`config.mk`:
```
export PLATFORM = asap7
export DESIGN_NAME = krv_test_monitor
export DESIGN_NICKNAME = d
export VERILOG_FILES = /design/src/rtl/krv_test_monitor.sv
export SDC_FILE = /design/constraint.sdc
export NUM_CORES = 1
export LEC_CHECK = 0
export BUFFER_PORTS_ARGS = -buffer_cell BUFx2_ASAP7_75t_R
export CAP_MARGIN = 20
export CORE_MARGIN = 1
export CORE_UTILIZATION = 40
export CORNER = BC
export DETAILED_ROUTE_END_ITERATION = 8
export REMOVE_ABC_BUFFERS = 1
export SYNTH_ARGS = -nofsm -noshare
export SYNTH_HDL_FRONTEND = slang
export SYNTH_SLANG_ARGS = --single-unit
```
`constraint.sdc`:
```
# times in ps, capacitances in fF
create_clock -name cpu_clk -period 310 [get_ports cpu_clk]
set_clock_uncertainty 20 [all_clocks]
set_input_delay 0 -clock cpu_clk [delete_from_list [all_inputs] [get_ports cpu_clk]]
set_output_delay 0 -clock cpu_clk [all_outputs]
set_load 1 [all_outputs]
```
`src/rtl/krv_test_monitor.sv`:
```
// krv_test_monitor: end-of-test monitor for krv_e regression and FPGA bring-up.
// Watches the decode-stage PC. A test ends on one of three conditions:
// - the PC hits one of the programmable end addresses,
// - the PC sits at the same address for STALL_CYC valid cycles (a self-loop),
// - the cycle watchdog expires.
// On an end address or a self-loop, result_reg is compared with pass_value one cycle later.
// UART TX bytes are logged into a first-word-fall-through FIFO for readback.
// Ports:
//   cpu_clk, porn              clock, asynchronous active-low reset
//   start                      arm the monitor, clear results, flush the log
//   dec_pc, dec_pc_valid       decode-stage PC and its qualifier
//   end_pc, end_pc_en          end-address comparators (entry i at [i*PC_WIDTH +: PC_WIDTH])
//   timeout_limit              watchdog limit in cycles, 0 disables it
//   result_reg, pass_value     result check operands
//   uart_tx_wr, uart_tx_data   UART TX byte capture
//   log_rd, log_data, log_*    log FIFO pop, head byte and status
//   state, test_*, end_hit     FSM state and test outcome
//   cycle_count                cycles spent in RUN, saturating
module krv_test_monitor #(
  parameter int unsigned PC_WIDTH   = 32,
  parameter int unsigned DATA_WIDTH = 32,
  parameter int unsigned N_END      = 2,
  parameter int unsigned TIMEOUT_W  = 24,
  parameter int unsigned STALL_CYC  = 16,
  parameter int unsigned FIFO_DEPTH = 16
) (
  input  logic                      cpu_clk,
  input  logic                      porn,
  input  logic                      start,
  input  logic [PC_WIDTH-1:0]       dec_pc,
  input  logic                      dec_pc_valid,
  input  logic [N_END*PC_WIDTH-1:0] end_pc,
  input  logic [N_END-1:0]          end_pc_en,
  input  logic [TIMEOUT_W-1:0]      timeout_limit,
  input  logic [DATA_WIDTH-1:0]     result_reg,
  input  logic [DATA_WIDTH-1:0]     pass_value,
  input  logic                      uart_tx_wr,
  input  logic [7:0]                uart_tx_data,
  input  logic                      log_rd,
  output logic [7:0]                log_data,
  output logic                      log_empty,
  output logic                      log_full,
  output logic                      log_overflow,
  output logic [1:0]                state,
  output logic                      test_done,
  output logic                      test_pass,
  output logic                      test_fail,
  output logic                      test_timeout,
  output logic                      test_stall,
  output logic [N_END-1:0]          end_hit,
  output logic [TIMEOUT_W-1:0]      cycle_count
);

  localparam int unsigned PtrW   = $clog2(FIFO_DEPTH);
  localparam int unsigned PtrPW  = PtrW + 1;
  localparam int unsigned StallW = $clog2(STALL_CYC + 1);

  typedef enum logic [1:0] {StIdle = 2'd0, StRun = 2'd1, StCheck = 2'd2, StDone = 2'd3} state_e;

  state_e                 state_q, state_d;
  logic [TIMEOUT_W-1:0]   count_q, count_d;
  logic [N_END-1:0]       hit_q, hit_d;
  logic                   pass_q, pass_d, fail_q, fail_d, tmo_q, tmo_d, stall_q, stall_d;
  logic [StallW-1:0]      stall_cnt_q, stall_cnt_d, stall_next;
  logic [PC_WIDTH-1:0]    prev_pc_q, prev_pc_d;
  logic [N_END-1:0]       match_vec;
  logic                   stall_hit, timeout_hit, arm;

  logic [7:0]             mem [FIFO_DEPTH];
  logic [PtrW:0]          wr_ptr_q, wr_ptr_d, rd_ptr_q, rd_ptr_d;
  logic                   ovf_q, ovf_d, fifo_we, fifo_empty, fifo_full;

  always_comb begin
    for (int unsigned i = 0; i < N_END; i++) begin
      match_vec[i] = dec_pc_valid & end_pc_en[i] & (dec_pc == end_pc[i*PC_WIDTH +: PC_WIDTH]);
    end
  end

  // Run length of identical valid PCs; bubbles leave it untouched.
  assign stall_next  = (dec_pc == prev_pc_q) ? stall_cnt_q + StallW'(1) : StallW'(1);
  assign stall_hit   = dec_pc_valid && (stall_next == StallW'(STALL_CYC));
  assign timeout_hit = (timeout_limit != '0) && (count_q == timeout_limit - TIMEOUT_W'(1));

  always_comb begin
    state_d     = state_q;
    count_d     = count_q;
    hit_d       = hit_q;
    pass_d      = pass_q;
    fail_d      = fail_q;
    tmo_d       = tmo_q;
    stall_d     = stall_q;
    stall_cnt_d = stall_cnt_q;
    prev_pc_d   = prev_pc_q;
    arm         = 1'b0;
    unique case (state_q)
      StIdle, StDone: begin
        if (start) begin
          state_d     = StRun;
          count_d     = '0;
          hit_d       = '0;
          pass_d      = 1'b0;
          fail_d      = 1'b0;
          tmo_d       = 1'b0;
          stall_d     = 1'b0;
          stall_cnt_d = '0;
          arm         = 1'b1;
        end
      end
      StRun: begin
        if (count_q != '1) count_d = count_q + TIMEOUT_W'(1);
        if (dec_pc_valid) begin
          prev_pc_d   = dec_pc;
          stall_cnt_d = stall_next;
        end
        if (match_vec != '0) begin
          state_d = StCheck;
          hit_d   = match_vec;
        end else if (stall_hit) begin
          state_d = StCheck;
          stall_d = 1'b1;
        end else if (timeout_hit) begin
          state_d = StDone;
          tmo_d   = 1'b1;
        end
      end
      StCheck: begin
        // Sampled one cycle after the end PC so the retiring write has landed.
        if (result_reg == pass_value) pass_d = 1'b1;
        else                          fail_d = 1'b1;
        state_d = StDone;
      end
      default: state_d = StIdle;
    endcase
  end

  always_ff @(posedge cpu_clk or negedge porn) begin
    if (!porn) begin
      state_q     <= StIdle;
      count_q     <= '0;
      hit_q       <= '0;
      pass_q      <= 1'b0;
      fail_q      <= 1'b0;
      tmo_q       <= 1'b0;
      stall_q     <= 1'b0;
      stall_cnt_q <= '0;
      prev_pc_q   <= '0;
    end else begin
      state_q     <= state_d;
      count_q     <= count_d;
      hit_q       <= hit_d;
      pass_q      <= pass_d;
      fail_q      <= fail_d;
      tmo_q       <= tmo_d;
      stall_q     <= stall_d;
      stall_cnt_q <= stall_cnt_d;
      prev_pc_q   <= prev_pc_d;
    end
  end

  // Log FIFO: pointers carry an extra wrap bit to tell full from empty.
  assign fifo_empty = (wr_ptr_q == rd_ptr_q);
  assign fifo_full  = (wr_ptr_q[PtrW] != rd_ptr_q[PtrW]) &&
                      (wr_ptr_q[PtrW-1:0] == rd_ptr_q[PtrW-1:0]);

  always_comb begin
    wr_ptr_d = wr_ptr_q;
    rd_ptr_d = rd_ptr_q;
    ovf_d    = ovf_q;
    fifo_we  = 1'b0;
    if (arm) begin
      // Flush on arming; a byte written this same cycle is discarded.
      wr_ptr_d = '0;
      rd_ptr_d = '0;
      ovf_d    = 1'b0;
    end else begin
      if (log_rd && !fifo_empty) rd_ptr_d = rd_ptr_q + PtrPW'(1);
      if (uart_tx_wr) begin
        // When full, a same-cycle pop frees the slot being written.
        if (!fifo_full || log_rd) begin
          fifo_we  = 1'b1;
          wr_ptr_d = wr_ptr_q + PtrPW'(1);
        end else begin
          ovf_d = 1'b1;
        end
      end
    end
  end

  always_ff @(posedge cpu_clk or negedge porn) begin
    if (!porn) begin
      wr_ptr_q <= '0;
      rd_ptr_q <= '0;
      ovf_q    <= 1'b0;
    end else begin
      wr_ptr_q <= wr_ptr_d;
      rd_ptr_q <= rd_ptr_d;
      ovf_q    <= ovf_d;
    end
  end

  always_ff @(posedge cpu_clk) begin
    if (fifo_we) mem[wr_ptr_q[PtrW-1:0]] <= uart_tx_data;
  end

  assign log_data     = fifo_empty ? 8'h00 : mem[rd_ptr_q[PtrW-1:0]];
  assign log_empty    = fifo_empty;
  assign log_full     = fifo_full;
  assign log_overflow = ovf_q;
  assign state        = state_q;
  assign test_done    = (state_q == StDone);
  assign test_pass    = pass_q;
  assign test_fail    = fail_q;
  assign test_timeout = tmo_q;
  assign test_stall   = stall_q;
  assign end_hit      = hit_q;
  assign cycle_count  = count_q;

endmodule
```
==> flow_summary_export.csv, run 1 <==
group,metric,value,unit
status,status,"finished clean",
route,drc,0,
synth,netlist_area,192.4,sq um
synth,yosysTopAreaCellShare,0.1940,
clock_network,cts_num_sinks,208,
worst_setup_path,r2r_end,"mem[15][6]",
die,die-area,572.7,sq um
die,start_util,0.4073,
synth,yosysTopAreaCell,"DFFHQNx1",
synth,ys_warn_count,1,
timing,hold_viol,0,
synth,syn_area_per_cell,0.1278,sq um
power_and_ir_drop,power_density,21300,nW/um^2
synth,synthCells,1505,
worst_setup_path,arrival,337,ps
synth,synth_cell_type_count,41,
synth,ys.flop_type,"DFFHQNx1",
synth,synthTopCellsByCount,"AO21x1 (174), INVx1 (173), DFFHQNx1 (128)",
global_route,grt_util_m3,0.2252,
finish,fin_cells,2266,
global_route,globalRouteTotalUtil,0.1089,
die,die_h,23.93,microns
placed_design,place_congestion,0.5939,
route,viasPerCell,7.251,
route,drt_first_pass_iters,4,
synth,async_reset_ff_frac,0.3846,
finish,fin_nets,2299,
route,routedWlPerCell,2.350,microns
placed_design,port_buffers,243,
clock_network,cts_max_level,1,
die,dieWidth,23.93,microns
synth,synth_most_common_cell,"AO21x1",
route,wl,5324,microns
worst_setup_path,worstSetupEndpoint,"mem[15][6]",
worst_setup_path,cp-start-kind,"flop",
worst_setup_path,r2r_setup_slack,8,ps
power_and_ir_drop,p_leak,0.1456,uW
clock_network,cts.path.max_buffers,3,
route,ant_nets,0,
placed_design,dp_slack,5.526,ps
timing,setup_viol,0,
worst_setup_path,cp.required,345,ps
job,drv_cap,0,
timing,finalCritPeriodShare,0.9736,
finish,antenna_cells,0,
power_and_ir_drop,worst_ir_drop_vdd,0.01509,V
clock_network,cts_tree,"done",
timing,slew_headroom,0.6975,
worst_setup_path,worstSetupStartpoint,"rd_ptr_q[1]",
synth,synthTopCellsByArea,"DFFHQNx1 (19%), DFFASRHQNx1 (16%), AO21x1 (7.9%), XNOR2x2 (6.1%), NAND2x1 (5.3%)",
die,core.rowCount,80,
finish,layout-drive-gt1-share,0.4516,
clock_network,cts-root-buf,"BUFx8",
timing,slew_violations,0,
clock_network,cts_buffers,13,
worst_setup_path,critPathMaxFanout,36,
timing,fin_crit,301.8,ps
global_route,grt_pass1_vias,15170,
timing,finalWorstSetupSlack,8.189,ps
clock_network,clk_latency,65,ps
die,core-area,472.4,sq um
timing,rsz0062_at_grt,"false",
global_route,grt_overflow_total,0,
route,vias,16430,
route,drt_iter0_markers,372,
global_route,grt_max_degree,101,
timing,fmax,3313,MHz
placed_design,hpwl,3568,microns
die,io_pins,244,
global_route,busiest_layer,"M2",
worst_setup_path,r2r_start,"rd_ptr_q[1]",
finish,finish.utilization,0.5149,
global_route,use_m4,0.03737,
worst_setup_path,r2r_cells,9,
global_route,grt_pass1_wl,8011,microns
clock_network,clk_pin_slew_worst_paths,15,ps
worst_setup_path,cp-end-kind,"flop",
synth,ys_seq_elements,208,
worst_hold_path,hold_path.class,"in2reg",
worst_setup_path,critPathKind,"reg2reg",
placed_design,dp.cells,1939,
synth,yosysSeqAreaShare,0.3516,
timing,worst_pin_slew,96.81,ps
global_route,grtUsagem2,0.2473,
finish,area.growth.synth_to_final,26.42,%
==> worst min path at each step <==
stage,startpoint,end,slack (ps),cells past startpoint
after global placement,porn,cycle_count[19],-5,1
after floorplan,porn,cycle_count[0],-37,0
final,uart_tx_data[3],mem[0][3],0.2,6
after CTS,end_pc[0],end_hit[1],0.01,6
after detailed placement,porn,cycle_count[19],-5,1
after global routing,end_pc[57],end_hit[1],2,8
==> per-layer routing <==
metal	part of all wire	up-vias	wire, microns
M1	-	6284	-
M4	0.12	143	639
M3	0.48	1090	2567
M7	0	-	0
M6	0.00038	0	2
M5	0.032	4	170
M2	0.37	8909	1944
==> critical path, stage by stage (launching register included) <==
cell         delay (ps)
DFFASRHQNx1          46
BUFx3                19
XNOR2x2              21
AND5x1               34
AOI21x1              21
AND3x1               19
BUFx6f               20
NAND2x1              39
OA21x2               24
BUFx2                13
==> report_power, final <==
group | leakage [uW] | switching, uW | internal (uW) | total [uW]
clock network | 0.00486 | 380 | 427 | 807
logic | 0.113 | 1120 | 1430 | 2550
registers | 0.0280 | 249 | 1580 | 1830
total | 0.146 | 1750 | 3440 | 5180
==> repair_timing <==
| action | CTS | global route |
|---|---|---|
| endpoints found under the hold margin | 265 | 0 |
| pin swaps | 0 | 9 |
| endpoints found under the setup margin | 8 | 16 |
| gates resized for setup | 12 | 9 |
| setup buffers | 1 | 1 |
| hold buffers | 300 | 0 |
| cloned | 1 | 2 |
==> layout by cell type (no fill, tap or decap), drive strengths merged <==
| cell | instances |
|---|---|
| AND2 | 25 |
| AND3 | 43 |
| AND4 | 24 |
| AND5 | 9 |
| AO21 | 174 |
| AO22 | 34 |
| AO221 | 8 |
| AO222 | 2 |
| AO31 | 1 |
| AO32 | 5 |
| AOI21 | 5 |
| AOI211 | 1 |
| AOI221 | 1 |
| BUF | 604 |
| DFFASRHQN | 80 |
| DFFHQN | 128 |
| INV | 176 |
| MAJ | 1 |
| NAND2 | 117 |
| NAND3 | 3 |
| NOR2 | 116 |
| NOR3 | 5 |
| OA21 | 96 |
| OA211 | 68 |
| OA22 | 3 |
| OAI21 | 23 |
| OAI22 | 20 |
| OR2 | 12 |
| OR3 | 58 |
| OR4 | 43 |
| OR5 | 14 |
| TIEHI | 80 |
| XNOR2 | 73 |
| XOR2 | 54 |
==> metrics by stage <==
stage          area (sq um)  total power [uW]  TNS, ps  hold slack (ps)
2_1_floorplan         189.3              3854   -28132           -36.90
3_3_place_gp          215.1              4206        0           -5.263
3_5_place_dp          215.1              4218        0           -4.538
4_1_cts               242.5              5146        0         0.009950
5_1_grt               243.3              5352        0            1.814
6_report              243.3              5182        0           0.2474
==> cells by family (layout without fill, tap and decap cells) <==
family          count (synthesis)  after routing  share of synthesized area
other cells                     1             80                  0.0002273
simple gates                  469            469                     0.2254
buf+inv                       258            780                    0.07327
compound gates                441            441                     0.2429
fa+ha+maj                       1              1                  0.0006820
xor+xnor                      127            127                     0.1059
flops                         208            208                     0.3516
==> sequential cells by signal (all words and copies together) (netlist names), 2 cells and up <==
signal	count
cycle_count	24
end_hit	2
mem	128
prev_pc_q	32
rd_ptr_q	5
stall_cnt_q	5
state	2
wr_ptr_q	5
==> layout make-up <==
type | count | area [sq um]
multi-input cells | 1038 | 110.8
tie cells | 80 | 3.499
inverters | 173 | 7.625
fillers | 2424 | 229.1
clock inverters | 3 | 0.3499
clock buffers | 19 | 4.695
repair buffers | 585 | 44.00
well taps | 160 | 4.666
flip-flops and latches | 208 | 67.65
Power figures use the tool's default switching activity.
==> run 2, diff against run 1 <==
- CELL_PAD_IN_SITES_DETAIL_PLACEMENT: unset -> 0
- CELL_PAD_IN_SITES_GLOBAL_PLACEMENT: unset -> 2
- CORE_UTILIZATION: 40 -> 37
- PLACE_DENSITY_LB_ADDON: unset -> 0.1
==> run 2 against run 1 <==
  * Sequential share of layout area shrank 0.065 points
  * Core utilization shrank 4.2 points
  * Via count is essentially flat
  * Critical path type unchanged
  * Largest power group unchanged
  * Maximum frequency shrank 0.24%
==> flow_summary_export.csv, run 2 (synthesis results as in run 1) <==
group,metric,value,unit
status,status,"finished clean",
timing,worst_pin_slew,95.50,ps
global_route,globalRouteTotalUtil,0.1090,
die,dieWidth,24.80,microns
die,die-area,615.2,sq um
worst_setup_path,critPathMaxFanout,9,
clock_network,clk_latency,65,ps
worst_setup_path,cp-end-kind,"flop",
placed_design,place_congestion,0.5753,
timing,fin_crit,302.5,ps
worst_setup_path,cp-start-kind,"flop",
route,ant_nets,0,
global_route,grt_overflow_total,0,
clock_network,cts.path.max_buffers,3,
route,wl_m4,558,microns
worst_hold_path,hold_path.class,"in2reg",
global_route,grt_pass1_vias,15110,
finish,multi_input_area,110.7,sq um
finish,regArea,67.65,sq um
timing,finalWorstSetupSlack,7.478,ps
worst_setup_path,r2r_setup_slack,7,ps
clock_network,cts-root-buf,"BUFx8",
worst_setup_path,arrival,337,ps
route,drt_iter0_markers,321,
power_and_ir_drop,worst_ir_drop_vdd,0.007513,V
die,core-area,515.6,sq um
die,die_h,24.80,microns
placed_design,hpwl,4048,microns
finish,finish.utilization,0.4729,
global_route,grt_max_degree,101,
route,wl_m2,2281,microns
global_route,grt_pass1_wl,8488,microns
job,drv_cap,0,
finish,layout-drive-gt1-share,0.4519,
worst_setup_path,cp.required,345,ps
route,routedWlPerCell,2.518,microns
power_and_ir_drop,power_density,21460,nW/um^2
route,drc,0,
clock_network,clk_pin_slew_worst_paths,13,ps
clock_network,cts_max_level,1,
timing,rsz0062_at_grt,"false",
finish,final_common_cell,"BUFx2",
finish,antenna_cells,0,
timing,finalCritPeriodShare,0.9759,
route,wl_m3,2741,microns
finish,largest_reg_flops,128,
route,drt_first_pass_iters,4,
clock_network,cts_num_sinks,208,
route,viasPerCell,7.215,
worst_setup_path,critPathKind,"reg2reg",
finish,layout_common_cells,"BUFx2 (545), AO21x1 (174), INVx1 (171), DFFHQNx1 (128)",
clock_network,cts_tree,"done",
placed_design,placed_cell_area,215.7,sq um
timing,slew_violations,0,
route,vias,16430,
power_and_ir_drop,p_leak,0.1460,uW
finish,fin_nets,2301,
finish,stdcell_area,243.8,sq um
finish,fillers,2832,
placed_design,dp_slack,-11.47,ps
route,wl,5734,microns
placed_design,port_buffers,243,
die,io_pins,244,
timing,slew_headroom,0.7016,
clock_network,cts_buffers,14,
timing,setup_viol,0,
timing,fmax,3306,MHz
die,core.rowCount,84,
die,start_util,0.3732,
timing,hold_viol,0,
finish,area.growth.synth_to_final,26.72,%
[run 2: cell types whose count changed in the layout (fill, tap and decap cells not counted), moves of 2 or more]
cell / before / now
BUFx12: 3 / 1
BUFx3: 34 / 36
BUFx6f: 3 / 5
BUFx16f: 11 / 13
BUFx8: 7 / 4
[run 2: area by class of cell]
type                            instances  area share
Inverter                              173     0.03139
Multi-Input combinational cell       1038      0.4540
Timing Repair Buffer                  586      0.1813
Tap cell                              168     0.02009
Clock buffer                           22     0.02063
Clock inverter                          2   0.0007774
Sequential cell                       208      0.2775
Tie cell                               80     0.01435
[run 2: layer usage]
metal  up-vias  track usage  part of all wire
M1        6289            -                 -
M5           2      0.02028             0.027
M3         949       0.2209              0.48
M4         138      0.03649             0.097
M6           0            0                 0
M2        9050       0.2528              0.40
M7           -            0                 0
[run 2: metrics by stage]
stage	instances	hold WS (ps)	total power, uW	setup TNS, ps
2_1_floorplan	1499	-36.90	3854	-28132
3_3_place_gp	1950	-5.505	4276	-67.19
6_report	2277	2.299	5231	0
3_5_place_dp	1950	-5.360	4273	-68.76
4_1_cts	2270	0.1247	5198	0
5_1_grt	2277	2.249	5400	0
[run 2: repair_timing]
item	4_1_cts	5_1_grt
hold endpoints to repair	264	1
gates resized for setup	11	8
hold buffers	296	1
pin swaps	0	9
endpoints found under the setup margin	8	12
cloned	0	3
setup buffers	0	3
[run 2: worst max-delay path: stages, from the launching register on]
cell         delay [ps]
DFFASRHQNx1          56
XNOR2x2              31
AND5x1               23
AOI21x1              25
AND4x1               51
NAND2x1              33
BUFx6f               25
NAND2x1               9
OA21x2               16
[run 2: path summary, 6_finish.rpt]
path,startpoint,endpoint,cells after the start
worst min register to register,mem[6][2],mem[6][2],2
worst min-delay path,uart_tx_data[2],mem[2][2],6
min in group asynchronous,porn,prev_pc_q[3],8
max in group asynchronous,porn,state[1],8
worst max-delay path,rd_ptr_q[0],mem[10][1],8
worst max register to register,rd_ptr_q[0],mem[10][1],8
[run 2: power by group]
group / internal, uW / switching, uW / leakage (uW)
registers: 1580 / 248 / 0.0280
logic: 1440 / 1150 / 0.113
clock network: 444 / 378 / 0.00498
==> run 3, diff against run 2 <==
- SETUP_SLACK_MARGIN: unset -> 15.0
- TNS_END_PERCENT: unset -> 30
==> run 3 against run 2 <==
  * Sequential share of layout area is 0.091 points lower
  * Cell count hardly changed
  * Sequential cell count stayed put
  * Clock power hardly changed
  * Via count is 0.11% higher
  * Maximum frequency is 1.2% higher
  * Sequential power hardly changed
  * Combinational power is 2% higher
  * Non-clock buffer count is 1 higher
  * Critical path depth is 1 lower
  * Die area stayed put
  * Power is 1.2% higher
  * Critical endpoint is now mem[14][4]
  * Largest cell class unchanged
==> flow_summary_export.csv, run 3 (synthesis results as in run 1) <==
group,metric,value,unit
route,ant_nets,0,
timing,slew_violations,0,
placed_design,placed_cell_area,215.7,sq um
worst_setup_path,critPathKind,"reg2reg",
timing,fin_crit,299.0,ps
worst_hold_path,hp-start,"dec_pc[16]",
die,die-area,615.2,sq um
worst_setup_path,r2r_start,"rd_ptr_q[0]",
worst_hold_path,whs_endpoint,"prev_pc_q[16]",
clock_network,cts.path.max_buffers,3,
timing,rsz0062_at_grt,"true",
worst_setup_path,cp_top_family,"simple AND/OR/NAND/NOR gates",
global_route,globalRouteTotalUtil,0.1099,
placed_design,port_buffers,243,
worst_setup_path,arrival,331,ps
die,io_pins,244,
timing,finalCritPeriodShare,0.9645,
die,dieWidth,24.80,microns
finish,layout_common_cells,"BUFx2 (536), AO21x1 (174), INVx1 (170), DFFHQNx1 (128), NOR2x1 (116)",
worst_setup_path,r2r_cells,7,
route,drt_iter0_markers,310,
worst_setup_path,cp-end-kind,"flop",
timing,hold_viol,0,
status,status,"finished clean",
global_route,grt_max_degree,66,
route,drc,0,
global_route,grt_overflow_total,0,
die,core-area,515.6,sq um
finish,final_common_cell,"BUFx2",
worst_setup_path,worstPathCellList,"XNOR2x2 -> AND5x1 -> AOI21x1 -> AND4x2 -> NAND2x1 -> NAND2x1 -> OA21x2",
worst_setup_path,r2r_setup_slack,11,ps
die,die_h,24.80,microns
clock_network,cts_max_level,1,
worst_setup_path,cpMostUsedCell,"NAND2x1",
worst_setup_path,cp-start-kind,"flop",
worst_hold_path,whs_path_depth,7,
worst_setup_path,cp.required,342,ps
route,wl_m3,2804,microns
worst_hold_path,hold_path.class,"in2reg",
route,wl_m4,589,microns
timing,slew_headroom,0.6931,
route,wl,5836,microns
timing,fin_hold_ws,2.393,ps
timing,setup_viol,0,
worst_setup_path,path_buf_inv,0,
finish,multi_input_area,110.8,sq um
power_and_ir_drop,p_total,5294,uW
placed_design,hpwl,4048,microns
placed_design,dp_slack,-11.47,ps
timing,worst_pin_slew,98.21,ps
finish,layout-drive-gt1-share,0.4540,
power_and_ir_drop,power_density,21640,nW/um^2
clock_network,clk_pin_slew_worst_paths,17,ps
route,viasPerCell,7.219,
finish,area.growth.synth_to_final,27.14,%
route,routedWlPerCell,2.562,microns
timing,finalWorstSetupSlack,10.99,ps
finish,finish.utilization,0.4744,
finish,regArea,67.65,sq um
clock_network,cts_num_sinks,208,
clock_network,clk_latency,64,ps
placed_design,place_congestion,0.5753,
power_and_ir_drop,p_leak,0.1469,uW
job,drv_cap,0,
die,core.rowCount,84,
clock_network,cts_tree,"done",
worst_setup_path,r2r_end,"mem[14][4]",
global_route,grt_pass1_wl,8543,microns
route,vias,16450,
route,drt_first_pass_iters,4,
finish,fin_nets,2302,
finish,stdcell_area,244.6,sq um
worst_setup_path,critPathMaxFanout,15,
worst_setup_path,crit_slowest_cell,"DFFASRHQNx1",
power_and_ir_drop,worst_ir_drop_vdd,0.006347,V
worst_setup_path,critPathMaxStageDelay,63,ps
timing,fmax,3344,MHz
route,wl_m2,2290,microns
clock_network,cts_buffers,14,
finish,fillers,2822,
finish,largest_reg_flops,128,
clock_network,cts-root-buf,"BUFx8",
global_route,grt_pass1_vias,15120,
finish,antenna_cells,0,
die,start_util,0.3732,
run 3: cell count changes in the layout (fill, tap and decap cells not counted), sizes merged:
cell and change:
BUF +1
run 3: per-layer routing:
layer,share of wire,global-route usage,vias to the layer above
M7,0,0,-
M5,0.026,0.02028,2
M1,-,-,6291
M2,0.39,0.2559,9081
M4,0.10,0.03617,132
M3,0.48,0.2225,940
M6,0,0,0
run 3: area by class of cell:
type | instances | share of cell area
multi-input combinational | 1038 | 0.4530
sequential | 208 | 0.2766
timing repair buffer | 587 | 0.1832
inverter | 173 | 0.03153
clock buffer | 22 | 0.02056
tap | 168 | 0.02003
tie | 80 | 0.01430
clock inverter | 2 | 0.0007748
run 3: how the worst max path moves through the flow:
stage                     cells past startpoint          end  slack [ps]         from
after CTS                                     7  log_data[6]           7  rd_ptr_q[0]
after detailed placement                      7  log_data[5]         -11  rd_ptr_q[1]
final                                         7   mem[14][4]          11  rd_ptr_q[0]
after global routing                          7   mem[14][4]           6  rd_ptr_q[0]
after floorplan                               6   mem[11][0]        -230  rd_ptr_q[0]
after global placement                        7  log_data[5]         -12  rd_ptr_q[1]
run 3: tightest hold or removal path, cell delays in order:
cell	delay (ps)
BUFx2	11
BUFx2	12
BUFx2	12
BUFx2	19
BUFx2	18
AO21x1	14
BUFx2	12
run 3: power by group:
part           total (uW)  switching, uW  internal, uW
clock network         821            377           444
registers            1830            255          1580
logic                2640           1170          1470
total                5290           1800          3490
run 3: stage by stage:
step	std cells	setup TNS (ps)
3_5_place_dp	1950	-68.76
2_1_floorplan	1499	-28132
3_3_place_gp	1950	-67.19
6_report	2278	0
5_1_grt	2278	0
4_1_cts	2266	0
run 3: timing repair:
action / 4_1_cts / 5_1_grt
hold buffers: 291 / 1
gates cloned: 1 / 7
hold endpoints to repair: 264 / 2
endpoints found under the setup margin: 8 / 52
pin swaps: 0 / 30
resized for setup: 16 / 28
setup buffers: 0 / 4
